`config.mk`:
```
export PLATFORM = asap7
export DESIGN_NAME = mem_access_unit
export DESIGN_NICKNAME = d
export VERILOG_FILES = /design/src/rtl/mem_access_unit.sv
export SDC_FILE = /design/constraint.sdc
export NUM_CORES = 1
export LEC_CHECK = 0
export ABC_AREA = 0
export ABC_CLOCK_PERIOD_IN_PS = 890
export BUFFER_PORTS_ARGS = -buffer_cell BUFx2_ASAP7_75t_R
export CAP_MARGIN = 30
export CORE_ASPECT_RATIO = 1.75
export CORE_UTILIZATION = 25
export CORNER = WC
export CTS_BUF_LIST = BUFx4_ASAP7_75t_R BUFx8_ASAP7_75t_R BUFx16f_ASAP7_75t_R
export DETAILED_ROUTE_END_ITERATION = 7
export GPL_TIMING_DRIVEN = 0
export SLEW_MARGIN = 25
export SYNTH_ARGS = -nofsm -noshare
export SYNTH_HDL_FRONTEND = slang
export SYNTH_SLANG_ARGS = --single-unit
```
`constraint.sdc`:
```
# times in ps, capacitances in fF
create_clock -name clk -period 890 [get_ports clk]
set_input_delay 44.5 -clock clk [delete_from_list [all_inputs] [get_ports clk]]
set_output_delay 44.5 -clock clk [all_outputs]
set_load 0.5 [all_outputs]
```
`src/rtl/mem_access_unit.sv`:
```
// MEM-stage load/store unit: turns byte/half/word accesses into word-aligned
// memory transactions with byte enables. Optional trap build: MISALIGN_TRAP_EN.
module mem_access_unit #(
   parameter int unsigned ACK_TIMEOUT = 255
) (
   input  logic        clk,
   input  logic        reset,
   input  logic        mem_read,
   input  logic        mem_write,
   input  logic [31:0] addr,
   input  logic [31:0] write_data,
   input  logic [1:0]  size,
   input  logic        ld_unsigned,
   output logic        stall,
   output logic [31:0] read_data,
   output logic        bus_err,
`ifdef MISALIGN_TRAP_EN
   output logic        misalign,
`endif
   output logic        dm_req,
   output logic        dm_we,
   output logic [31:0] dm_addr,
   output logic [31:0] dm_wdata,
   output logic [3:0]  dm_be,
   input  logic [31:0] dm_rdata,
   input  logic        dm_ack
);

   typedef enum logic [1:0] {
      S_IDLE,
      S_REQ,
      S_DONE
   } state_t;

   localparam logic [7:0] LastWait = 8'(ACK_TIMEOUT - 1);

   state_t      r_state;
   state_t      w_next;
   logic [29:0] r_wordAddr;
   logic [1:0]  r_lane;
   logic [1:0]  r_size;
   logic        r_unsigned;
   logic        r_we;
   logic [31:0] r_wdata;
   logic [7:0]  r_waitCnt;
   logic        r_busErr;
`ifdef MISALIGN_TRAP_EN
   logic        r_misalign;
`endif

   logic        w_start;
   logic        w_misaligned;
   logic        w_timeout;
   logic [1:0]  w_lane;
   logic [3:0]  w_be;
   logic [31:0] w_wdata;
   logic [31:0] w_shifted;
   logic [31:0] w_loadData;

   assign w_start   = mem_read | mem_write;
   assign w_timeout = ~dm_ack & (r_waitCnt == LastWait);

   // Lane is fixed at request time; ignored low address bits collapse to 0.
   always_comb begin
      w_lane = 2'b00;
      case (size)
         2'b00:   w_lane = addr[1:0];
         2'b01:   w_lane = {addr[1], 1'b0};
         default: w_lane = 2'b00;
      endcase
   end

`ifdef MISALIGN_TRAP_EN
   assign w_misaligned = ((size == 2'b01) & addr[0]) | (size[1] & (addr[1:0] != 2'b00));
`else
   assign w_misaligned = 1'b0;
`endif

   always_comb begin
      w_next = r_state;
      stall  = 1'b0;
      case (r_state)
         S_IDLE: begin
            if (w_start) begin
               stall  = 1'b1;
               w_next = w_misaligned ? S_DONE : S_REQ;
            end
         end
         S_REQ: begin
            stall = 1'b1;
            if (dm_ack || w_timeout) begin
               w_next = S_DONE;
            end
         end
         S_DONE:  w_next = S_IDLE;
         default: w_next = S_IDLE;
      endcase
   end

   always_comb begin
      w_be    = 4'hF;
      w_wdata = r_wdata;
      case (r_size)
         2'b00: begin
            w_be    = 4'b0001 << r_lane;
            w_wdata = {4{r_wdata[7:0]}};
         end
         2'b01: begin
            w_be    = 4'b0011 << r_lane;
            w_wdata = {2{r_wdata[15:0]}};
         end
         default: begin
            w_be    = 4'hF;
            w_wdata = r_wdata;
         end
      endcase
   end

   // Bus outputs are only meaningful while a request is outstanding.
   assign dm_req   = (r_state == S_REQ);
   assign dm_we    = dm_req & r_we;
   assign dm_addr  = dm_req ? {r_wordAddr, 2'b00} : 32'h0;
   assign dm_wdata = dm_req ? w_wdata : 32'h0;
   assign dm_be    = dm_req ? w_be : 4'h0;

   always_comb begin
      w_shifted  = dm_rdata >> {r_lane, 3'b000};
      w_loadData = w_shifted;
      case (r_size)
         2'b00:   w_loadData = {{24{~r_unsigned & w_shifted[7]}}, w_shifted[7:0]};
         2'b01:   w_loadData = {{16{~r_unsigned & w_shifted[15]}}, w_shifted[15:0]};
         default: w_loadData = w_shifted;
      endcase
   end

   assign bus_err = r_busErr;
`ifdef MISALIGN_TRAP_EN
   assign misalign = r_misalign;
`endif

   // Error pulses are set on the transition into DONE, so they live one cycle.
   always_ff @(posedge clk) begin
      if (reset) begin
         r_state    <= S_IDLE;
         r_wordAddr <= 30'h0;
         r_lane     <= 2'b00;
         r_size     <= 2'b00;
         r_unsigned <= 1'b0;
         r_we       <= 1'b0;
         r_wdata    <= 32'h0;
         r_waitCnt  <= 8'h0;
         r_busErr   <= 1'b0;
         read_data  <= 32'h0;
`ifdef MISALIGN_TRAP_EN
         r_misalign <= 1'b0;
`endif
      end else begin
         r_state  <= w_next;
         r_busErr <= 1'b0;
`ifdef MISALIGN_TRAP_EN
         r_misalign <= 1'b0;
`endif
         case (r_state)
            S_IDLE: begin
               if (w_start) begin
                  r_wordAddr <= addr[31:2];
                  r_lane     <= w_lane;
                  r_size     <= size;
                  r_unsigned <= ld_unsigned;
                  r_we       <= mem_write;
                  r_wdata    <= write_data;
                  r_waitCnt  <= 8'h0;
`ifdef MISALIGN_TRAP_EN
                  if (w_misaligned) begin
                     r_misalign <= 1'b1;
                     if (!mem_write) begin
                        read_data <= 32'h0;
                     end
                  end
`endif
               end
            end
            S_REQ: begin
               if (dm_ack) begin
                  if (!r_we) begin
                     read_data <= w_loadData;
                  end
               end else if (w_timeout) begin
                  r_busErr <= 1'b1;
                  if (!r_we) begin
                     read_data <= 32'h0;
                  end
               end else begin
                  r_waitCnt <= r_waitCnt + 8'h1;
               end
            end
            default: ;
         endcase
      end
   end

endmodule

```
==> flow_summary.yaml, run 1 <==
routing:
  detail_route.drc_violations: 0
  routed_wl_mm: 2.824
  drt.antenna.violating_nets: 0
  route.vias.total: 7438
  drt-wirelength-per-cell_um: 2.387
  vias_per_cell: 6.287
  detailedRoute.firstPassIterationCount: 4
  violation_count_after_the_first_detailed_route_iteration: 112
worst_setup_path:
  worstPathArrival_ps: 500
  timing_worst_setup_path_type: "flip-flop to output port"
  crit_reg_reg_startpoint: "r_lane[0]"
  timing.critical_path.max_delay_family: "buffers and inverters"
  required_ps: 846
  cp-end-kind: "output port"
  timing.critical_path.cells: "INVx1 -> NAND2x1 -> INVx1 -> BUFx2 -> BUFx2 -> OA211x2 -> BUFx2 -> BUFx2"
  cp_slowest_cell: "DFFHQNx1"
  cp_max_fo: 10
  slowest_delay_ps: 83
  start_kind: "flip-flop"
  crit_path_frequent_cell: "BUFx2"
  crit_path_start: "r_state[0]"
  cp_num_buf_inv: 6
timing:
  timing.max_slew.rel_slack_pct: 62.82
  timing.clock.skew_ps: 6.525
  finalCriticalPeriod_ps: 544.8
  finalMaxSlewViolations: 0
  grt_setup_unrepaired: "false"
  timing_hold_violations_final: 0
  setup_viol_count_final: 0
  fin_crit_sh_pct: 61.21
  max_freq_mhz: 1836
  timing_worst_slew_pin_value_ps: 119.0
  setup_total_negative_slack_ps: 0
  post-route-worst-setup-slack_ps: 345.2
placement:
  worst_case_setup_slack_after_placement_ps: 430.9
  placedInstanceArea_um2: 111.4
  hpwlAfterDp_mm: 2.251
  port-buffer-count: 204
  gpl.final_weighted_congestion: 0.5613
die:
  die_width_um: 16.43
  design.die.area_um2: 447.7
  floorplan.rows: 93
  io_pins: 208
  die_h_um: 27.25
  initial_core_utilization_pct: 25.26
  coreArea_um2: 360.7
pwr:
  power-per-cell-area_nw_per_um2: 2735
  post-layout-total-power_uw: 313.1
  leakage_nw: 1480
  vdd.ir_drop.worst_v: 0.0008109
yosys:
  syn_avg_cell_area_um2: 0.1177
  synth_seq_area_share_pct: 35.53
  cells_after_synthesis: 774
  synth_cell_types: 33
  netlist.area_leader.share_pct: 35.53
  mappedNetlistArea_um2: 91.10
  synth_area_leaders: "DFFHQNx1 36%, OA211x2 13%, BUFx2 12%, NAND2x1 7.3%, NOR2x1 5.2%"
  ys_seq_elements: 111
  yosys_warnings: 1
  synth_top_area_cell: "DFFHQNx1"
cts:
  ctsLongestPathBuffers: 2
  clk_transition_reported_paths_ps: 33
  post-cts-setup-buffer-count: 0
  numCtsBuffers: 9
  cts_tree: "done"
  cts_hold_buf: 2
  cts.htree.levels: 3
  clock_latency_reported_for_the_late_side_of_the_worst_skew_pair_ps: 85
  cts_repair_resize_count: 0
  cts-root-buf: "BUFx8"
  cts.sink_count: 111
final_layout:
  mostFrequentLayoutCells: "354 x BUFx2, 111 x DFFHQNx1, 102 x OA211x2"
  drive_gt1_share_pct: 57.17
  multiInputGateArea_um2: 43.87
  final_cell_area_um2: 114.5
  finish.net_count: 1096
  seq_area_um2: 32.37
  layout.filler_cells: 1816
  utilization_pct: 31.74
  final_common_cell: "BUFx2"
  areaGrowthSynthToFinish_pct: 25.67
  diodes: 0
global_routing:
  first_pass_grt_wire_length_mm: 4.024
  grt_max_degree: 20
  tot_gr_track_use_pct: 7.507
  total_congestion_overflow: 0
  vias_in_the_first_global_route: 7080
min_path:
  timing.hold.worst.class: "input pin to flip-flop"
  hold_path_startpoint: "dm_rdata[29]"
outcome:
  status: "completed"
job:
  cap_viol_max_count: 0
[cell families (layout without fill, tap and decap cells)]
| kind of cell | after synthesis | after routing | share of synthesized area, % |
|---|---|---|---|
| xor+xnor | 1 | 1 | 0.1761 |
| flops | 111 | 111 | 35.53 |
| simple gates | 229 | 229 | 22.65 |
| buf+inv | 233 | 455 | 16.26 |
| other cells | 1 | 2 | 0.04802 |
| compound gates | 199 | 199 | 25.34 |
[path summary, 6_finish.rpt]
check | endpoint | slack (ps) | cells after the start
worst max register to register | read_data[21] | 427 | 7
worst min register to register | read_data[10] | 77 | 1
worst min-delay path | read_data[29] | 6 | 2
worst max-delay path | dm_wdata[15] | 345 | 8
[final cells by class]
cell class                 count  share of cell area (%)
buffer                       153                   9.883
clock buffer                  11                   1.936
clock inverter                 5                  0.5986
inverter                      80                   3.057
multi-input combinational    429                   38.32
sequential                   111                   28.27
tap                          186                   4.738
tie                            2                 0.07641
timing repair buffer         206                   13.12
[power breakdown]
group	switching, mW	internal [mW]
clock network	0.0443	0.0417
logic	0.0407	0.0476
registers	0.00718	0.130
[cells in the mapped netlist]
cell,instances
BUFx6f,1
TIELOx1,1
AND2x2,32
AND5x1,1
AO21x1,39
OAI22x1,5
AND3x1,14
OA21x2,13
XOR2x2,1
OA211x2,102
AOI21x1,4
OR4x1,3
BUFx3,3
NOR2x1,54
OR2x2,34
AOI211x1,1
DFFHQNx1,111
AO32x1,3
AND5x2,1
AND2x4,1
OR5x1,3
AO221x1,14
OA31x2,1
AND4x1,2
INVx1,80
BUFx4f,1
NOR3x1,2
BUFx2,148
OR3x1,6
AO221x2,10
OAI21x1,4
AO22x1,3
NAND2x1,76
[metrics by stage]
stage	std cells	hold slack, ps
after floorplan	775	57.72
after global placement	1165	76.35
after detailed placement	1165	76.80
after CTS	1183	3.184
after global routing	1183	0.8408
final	1183	5.559
[sequential cells by signal (all words and copies together), names as in the netlist]
register and cells:
bus_err 1, r_lane 2, r_size 2, r_state 2, r_unsigned 1, r_waitCnt 8, r_wdata 32, r_we 1
r_wordAddr 30, read_data 32
[routing by layer]
layer	vias up	wire length, um	share of wire [%]	track usage (%)
M1	2937	-	-	-
M2	3947	1076	38	15.58
M3	456	1295	46	14.69
M4	98	325	12	3.796
M5	0	126	4.5	2.782
M6	0	0	0	0
M7	-	0	0	0
Note: power is estimated with default switching activity, not from simulation.
==> run 2: changes to the inputs <==
--- a/config.mk
+++ b/config.mk
@@ -6,7 +6,7 @@
 export NUM_CORES = 1
 export LEC_CHECK = 0
 export ABC_AREA = 0
-export ABC_CLOCK_PERIOD_IN_PS = 890
+export ABC_CLOCK_PERIOD_IN_PS = 495
 export BUFFER_PORTS_ARGS = -buffer_cell BUFx2_ASAP7_75t_R
 export CAP_MARGIN = 30
 export CORE_ASPECT_RATIO = 1.75
==> constraint.sdc (replaced) <==
# times in ps, capacitances in fF
create_clock -name clk -period 495 [get_ports clk]
set_input_delay 24.75 -clock clk [delete_from_list [all_inputs] [get_ports clk]]
set_output_delay 24.75 -clock clk [all_outputs]
set_load 0.5 [all_outputs]
==> flow_summary.yaml, run 2 (synthesis gave the netlist of run 1 again) <==
outcome:
  status: "completed"
cts:
  ctsLongestPathBuffers: 2
  clock_latency_reported_for_the_late_side_of_the_worst_skew_pair_ps: 86
  cts-root-buf: "BUFx8"
  clk_transition_reported_paths_ps: 34
  cts.sink_count: 111
  numCtsBuffers: 9
  cts.htree.levels: 3
  cts_tree: "done"
timing:
  fin_crit_sh_pct: 95.48
  timing.max_slew.rel_slack_pct: 68.77
  grt_setup_unrepaired: "false"
  setup_viol_count_final: 0
  finalMaxSlewViolations: 0
  timing_hold_violations_final: 0
  post-route-worst-setup-slack_ps: 22.37
  holdWs_ps: 6.689
  max_freq_mhz: 2116
  timing_worst_slew_pin_value_ps: 99.95
  finalCriticalPeriod_ps: 472.6
  timing.clock.skew_ps: 6.591
  setup_total_negative_slack_ps: 0
worst_setup_path:
  worstPathArrival_ps: 448
  cp_max_fo: 10
  start_kind: "flip-flop"
  crit_path_frequent_cell: "BUFx2"
  timing.critical_path.cells: "INVx1 -> BUFx2 -> BUFx2 -> OA211x2 -> BUFx2 -> BUFx2"
  slowest_delay_ps: 96
  timing.critical_path.max_delay_family: "buffers and inverters"
  required_ps: 470
  cp_num_buf_inv: 5
  timing_worst_setup_path_type: "flip-flop to output port"
  cp_slowest_cell: "DFFHQNx1"
  cp-end-kind: "output port"
placement:
  place.detailed.instances: 1165
  port-buffer-count: 204
  gpl.final_weighted_congestion: 0.5613
  worst_case_setup_slack_after_placement_ps: 35.92
  placedInstanceArea_um2: 111.4
  hpwlAfterDp_mm: 2.251
routing:
  vias_per_cell: 6.306
  drt.antenna.violating_nets: 0
  detailedRoute.firstPassIterationCount: 4
  route.vias.total: 7554
  drt-wirelength-per-cell_um: 2.381
  routed_wl_mm: 2.853
  m4_wirelength_um: 329
  route.layer.m2.wl_mm: 1.077
  detail_route.drc_violations: 0
  violation_count_after_the_first_detailed_route_iteration: 134
  m3_length_mm: 1.318
die:
  die_width_um: 16.43
  initial_core_utilization_pct: 25.26
  coreArea_um2: 360.7
  die_h_um: 27.25
  floorplan.rows: 93
  io_pins: 208
  design.die.area_um2: 447.7
pwr:
  post-layout-total-power_uw: 564.5
  sequentialPowerShare_pct: 43.7
  comb_power_share_pct: 28.8
  leakage_nw: 1501
  netSwitchingPower_uw: 166.9
  fraction_of_power_consumed_by_the_clock_network_pct: 27.4
  netSwitchingFraction_pct: 29.56
  intPower_uw: 396.2
  vdd.ir_drop.worst_v: 0.001466
  power-per-cell-area_nw_per_um2: 4877
final_layout:
  mostFrequentLayoutCells: "363 x BUFx2, 111 x DFFHQNx1, 102 x OA211x2"
  final_common_cell: "BUFx2"
  layout.filler_cells: 1820
  diodes: 0
  areaGrowthSynthToFinish_pct: 27.08
  drive_gt1_share_pct: 58.00
  utilization_pct: 32.10
  reg.largest.list: "r_wdata: 32 flops, read_data: 32 flops, r_wordAddr: 30 flops"
  fin_cells: 1198
  finish.net_count: 1111
  final_cell_area_um2: 115.8
min_path:
  timing.hold.worst.class: "input pin to flip-flop"
global_routing:
  vias_in_the_first_global_route: 7154
  grt_busiest_layer: "M2"
  first_pass_grt_wire_length_mm: 4.062
  grt_max_degree: 20
  total_congestion_overflow: 0
  tot_gr_track_use_pct: 7.572
  globalRoutem2Util_pct: 15.69
  grt.m4_usage_pct: 3.707
  gr-usage-m3_pct: 14.95
job:
  cap_viol_max_count: 0
[run 2: timing repair]
item,CTS,global route
pin swaps,0,1
endpoints found under the hold margin,15,0
gates resized for setup,7,2
setup buffers,2,2
hold buffers,14,0
endpoints found under the setup margin,29,25
[run 2: worst paths after layout]
check             slack [ps]       endpoint          start  depth (start not counted)
setup reg to reg          29  read_data[21]      r_lane[0]                          7
hold / removal             7           r_we      mem_write                          4
setup / recovery          22   dm_wdata[27]      r_size[1]                          6
hold reg to reg           77  read_data[10]  read_data[10]                          1
[run 2: power by group through the flow]
stage	combinational, mW	clock, mW	sequential (mW)
3_5_place_dp	0.160	0	0.255
2_1_floorplan	0.115	0	0.253
5_1_grt	0.172	0.164	0.248
4_1_cts	0.164	0.158	0.247
6_report	0.163	0.155	0.247
3_3_place_gp	0.160	0	0.255
[run 2: layer usage]
| layer | vias to the layer above | share of wire, % |
|---|---|---|
| M5 | 0 | 4.5 |
| M7 | - | 0 |
| M2 | 4041 | 38 |
| M3 | 450 | 46 |
| M1 | 2967 | - |
| M6 | 0 | 0 |
| M4 | 96 | 12 |
[run 2: tightest hold or removal path: stages]
cell     delay [ps]
BUFx2            28
NAND2x1          21
AOI21x1          14
BUFx2            28
[run 2: layout make-up]
cell class | instances | area [um^2] | share of cell area, %
Sequential cell | 111 | 32.37 | 27.96
Tie cell | 2 | 0.08748 | 0.07557
Buffer | 152 | 11.36 | 9.811
Multi-Input combinational cell | 429 | 43.93 | 37.95
Clock buffer | 11 | 2.216 | 1.914
Tap cell | 186 | 5.424 | 4.685
Inverter | 80 | 3.514 | 3.035
Clock inverter | 5 | 0.6853 | 0.5919
Timing Repair Buffer | 222 | 16.18 | 13.98
==> run 3: changes to the inputs <==
--- a/config.mk
+++ b/config.mk
@@ -15,6 +15,7 @@
 export CTS_BUF_LIST = BUFx4_ASAP7_75t_R BUFx8_ASAP7_75t_R BUFx16f_ASAP7_75t_R
 export DETAILED_ROUTE_END_ITERATION = 7
 export GPL_TIMING_DRIVEN = 0
+export SETUP_SLACK_MARGIN = 50.0
 export SLEW_MARGIN = 25
 export SYNTH_ARGS = -nofsm -noshare
 export SYNTH_HDL_FRONTEND = slang
==> flow_summary.yaml, run 3 (synthesis gave the netlist of run 1 again) <==
timing:
  setup_total_negative_slack_ps: 0
  finalCriticalPeriod_ps: 442.7
  finalMaxSlewViolations: 0
  timing_worst_slew_pin_value_ps: 97.70
  grt_setup_unrepaired: "true"
  holdWs_ps: 6.473
  fin_crit_sh_pct: 89.43
  max_freq_mhz: 2259
  setup_viol_count_final: 0
  timing_hold_violations_final: 0
  timing.max_slew.rel_slack_pct: 69.47
  timing.clock.skew_ps: 6.794
die:
  io_pins: 208
  floorplan.rows: 93
  initial_core_utilization_pct: 25.26
  die_width_um: 16.43
  design.die.area_um2: 447.7
  die_h_um: 27.25
  coreArea_um2: 360.7
pwr:
  vdd.ir_drop.worst_v: 0.001464
  power-per-cell-area_nw_per_um2: 4844
  leakage_nw: 1593
global_routing:
  grt_max_degree: 20
  globalRoutem2Util_pct: 15.71
  gr-usage-m3_pct: 15.10
  first_pass_grt_wire_length_mm: 4.083
  tot_gr_track_use_pct: 7.611
  total_congestion_overflow: 0
  grt.m4_usage_pct: 3.707
  grt_busiest_layer: "M2"
  vias_in_the_first_global_route: 7195
cts:
  clock_latency_reported_for_the_late_side_of_the_worst_skew_pair_ps: 86
  cts.htree.levels: 3
  cts_tree: "done"
  clk_transition_reported_paths_ps: 34
  cts.sink_count: 111
  ctsLongestPathBuffers: 2
  cts-root-buf: "BUFx8"
  numCtsBuffers: 9
worst_setup_path:
  ff2ff_setup_slack_ps: 59
  worstPathArrival_ps: 418
  cp-end-kind: "output port"
  timing_worst_setup_path_type: "flip-flop to output port"
  required_ps: 470
  timing.critical_path.cells: "INVx2 -> NAND2x2 -> INVx2 -> BUFx6f -> BUFx6f -> OA211x2 -> BUFx2 -> BUFx2"
  cp_slowest_cell: "DFFHQNx1"
  slowest_delay_ps: 88
  start_kind: "flip-flop"
  cp_max_fo: 10
routing:
  route.vias.total: 7607
  drt-wirelength-per-cell_um: 2.368
  vias_per_cell: 6.261
  routed_wl_mm: 2.877
  detailedRoute.firstPassIterationCount: 4
  detail_route.drc_violations: 0
  violation_count_after_the_first_detailed_route_iteration: 134
  drt.antenna.violating_nets: 0
placement:
  hpwlAfterDp_mm: 2.251
  port-buffer-count: 204
  placedInstanceArea_um2: 111.4
  place.detailed.instances: 1165
  gpl.final_weighted_congestion: 0.5613
final_layout:
  mostFrequentLayoutCells: "337 x BUFx2, 111 x DFFHQNx1, 102 x OA211x2"
  finish.net_count: 1128
  reg.largest.list: "r_wdata: 32 flops, read_data: 32 flops, r_wordAddr: 30 flops"
  diodes: 0
  fin_cells: 1215
  final_common_cell: "BUFx2"
  drive_gt1_share_pct: 59.28
  areaGrowthSynthToFinish_pct: 30.71
  final_cell_area_um2: 119.1
job:
  cap_viol_max_count: 0
outcome:
  status: "completed"
min_path:
  timing.hold.worst.class: "input pin to flip-flop"
==> run 3: cell count changes in the layout (fill, tap and decap cells not counted), sizes merged <==
cell,delta
BUF,+17
==> run 3: layer usage <==
| layer | vias up | wire [um] |
|---|---|---|
| M7 | - | 0 |
| M6 | 0 | 0 |
| M5 | 0 | 128 |
| M4 | 94 | 329 |
| M3 | 451 | 1345 |
| M2 | 4061 | 1075 |
| M1 | 3001 | - |
==> run 3: timing repair <==
| action | in CTS | in global routing |
|---|---|---|
| setup buffers | 11 | 8 |
| resized for setup | 34 | 46 |
| hold endpoints to repair | 15 | 0 |
| endpoints found under the setup margin | 72 | 138 |
| gates cloned | 0 | 1 |
| hold buffers | 14 | 0 |
| pin swaps | 1 | 13 |
==> run 3: power by group <==
| part | total [mW] | internal, mW | switching [mW] |
|---|---|---|---|
| logic | 0.175 | 0.0968 | 0.0765 |
| clock network | 0.155 | 0.0750 | 0.0800 |
| registers | 0.247 | 0.234 | 0.0132 |
==> run 3: worst max-delay path, delay by kind of cell, from the launching register on <==
kind | cells | cell delay, ps
buffers and inverters | 6 | 167
flip-flops | 1 | 88
AO/OA/AOI/OAI | 1 | 54
AND/OR/NAND/NOR | 1 | 22
==> run 3: area by class of cell <==
cell class / count / area (um^2)
plain buffers: 153 / 12.51
clock buffers: 11 / 2.216
clock inverters: 5 / 0.6853
fillers: 1818 / 241.6
inverters: 80 / 3.528
multi-input cells: 429 / 44.19
flip-flops and latches: 111 / 32.37
well taps: 186 / 5.424
tie cells: 2 / 0.08748
repair buffers: 238 / 18.06
==> run 3: worst paths after layout <==
kind / startpoint / to / cells past startpoint
max: r_state[0] / dm_wdata[23] / 8
min: mem_write / r_we / 4
max reg2reg: r_state[1] / r_lane[0] / 9
min reg2reg: read_data[10] / read_data[10] / 1
==> run 3: metrics by stage <==
stage / worst slack, ps / total power [mW] / utilization [%]
6_report: 52.33 / 0.5768 / 33.01
5_1_grt: 37.33 / 0.5954 / 33.01
4_1_cts: 40.99 / 0.5748 / 32.48
3_5_place_dp: 35.92 / 0.4151 / 30.90
3_3_place_gp: 38.47 / 0.4147 / 30.90
2_1_floorplan: 75.52 / 0.3684 / -
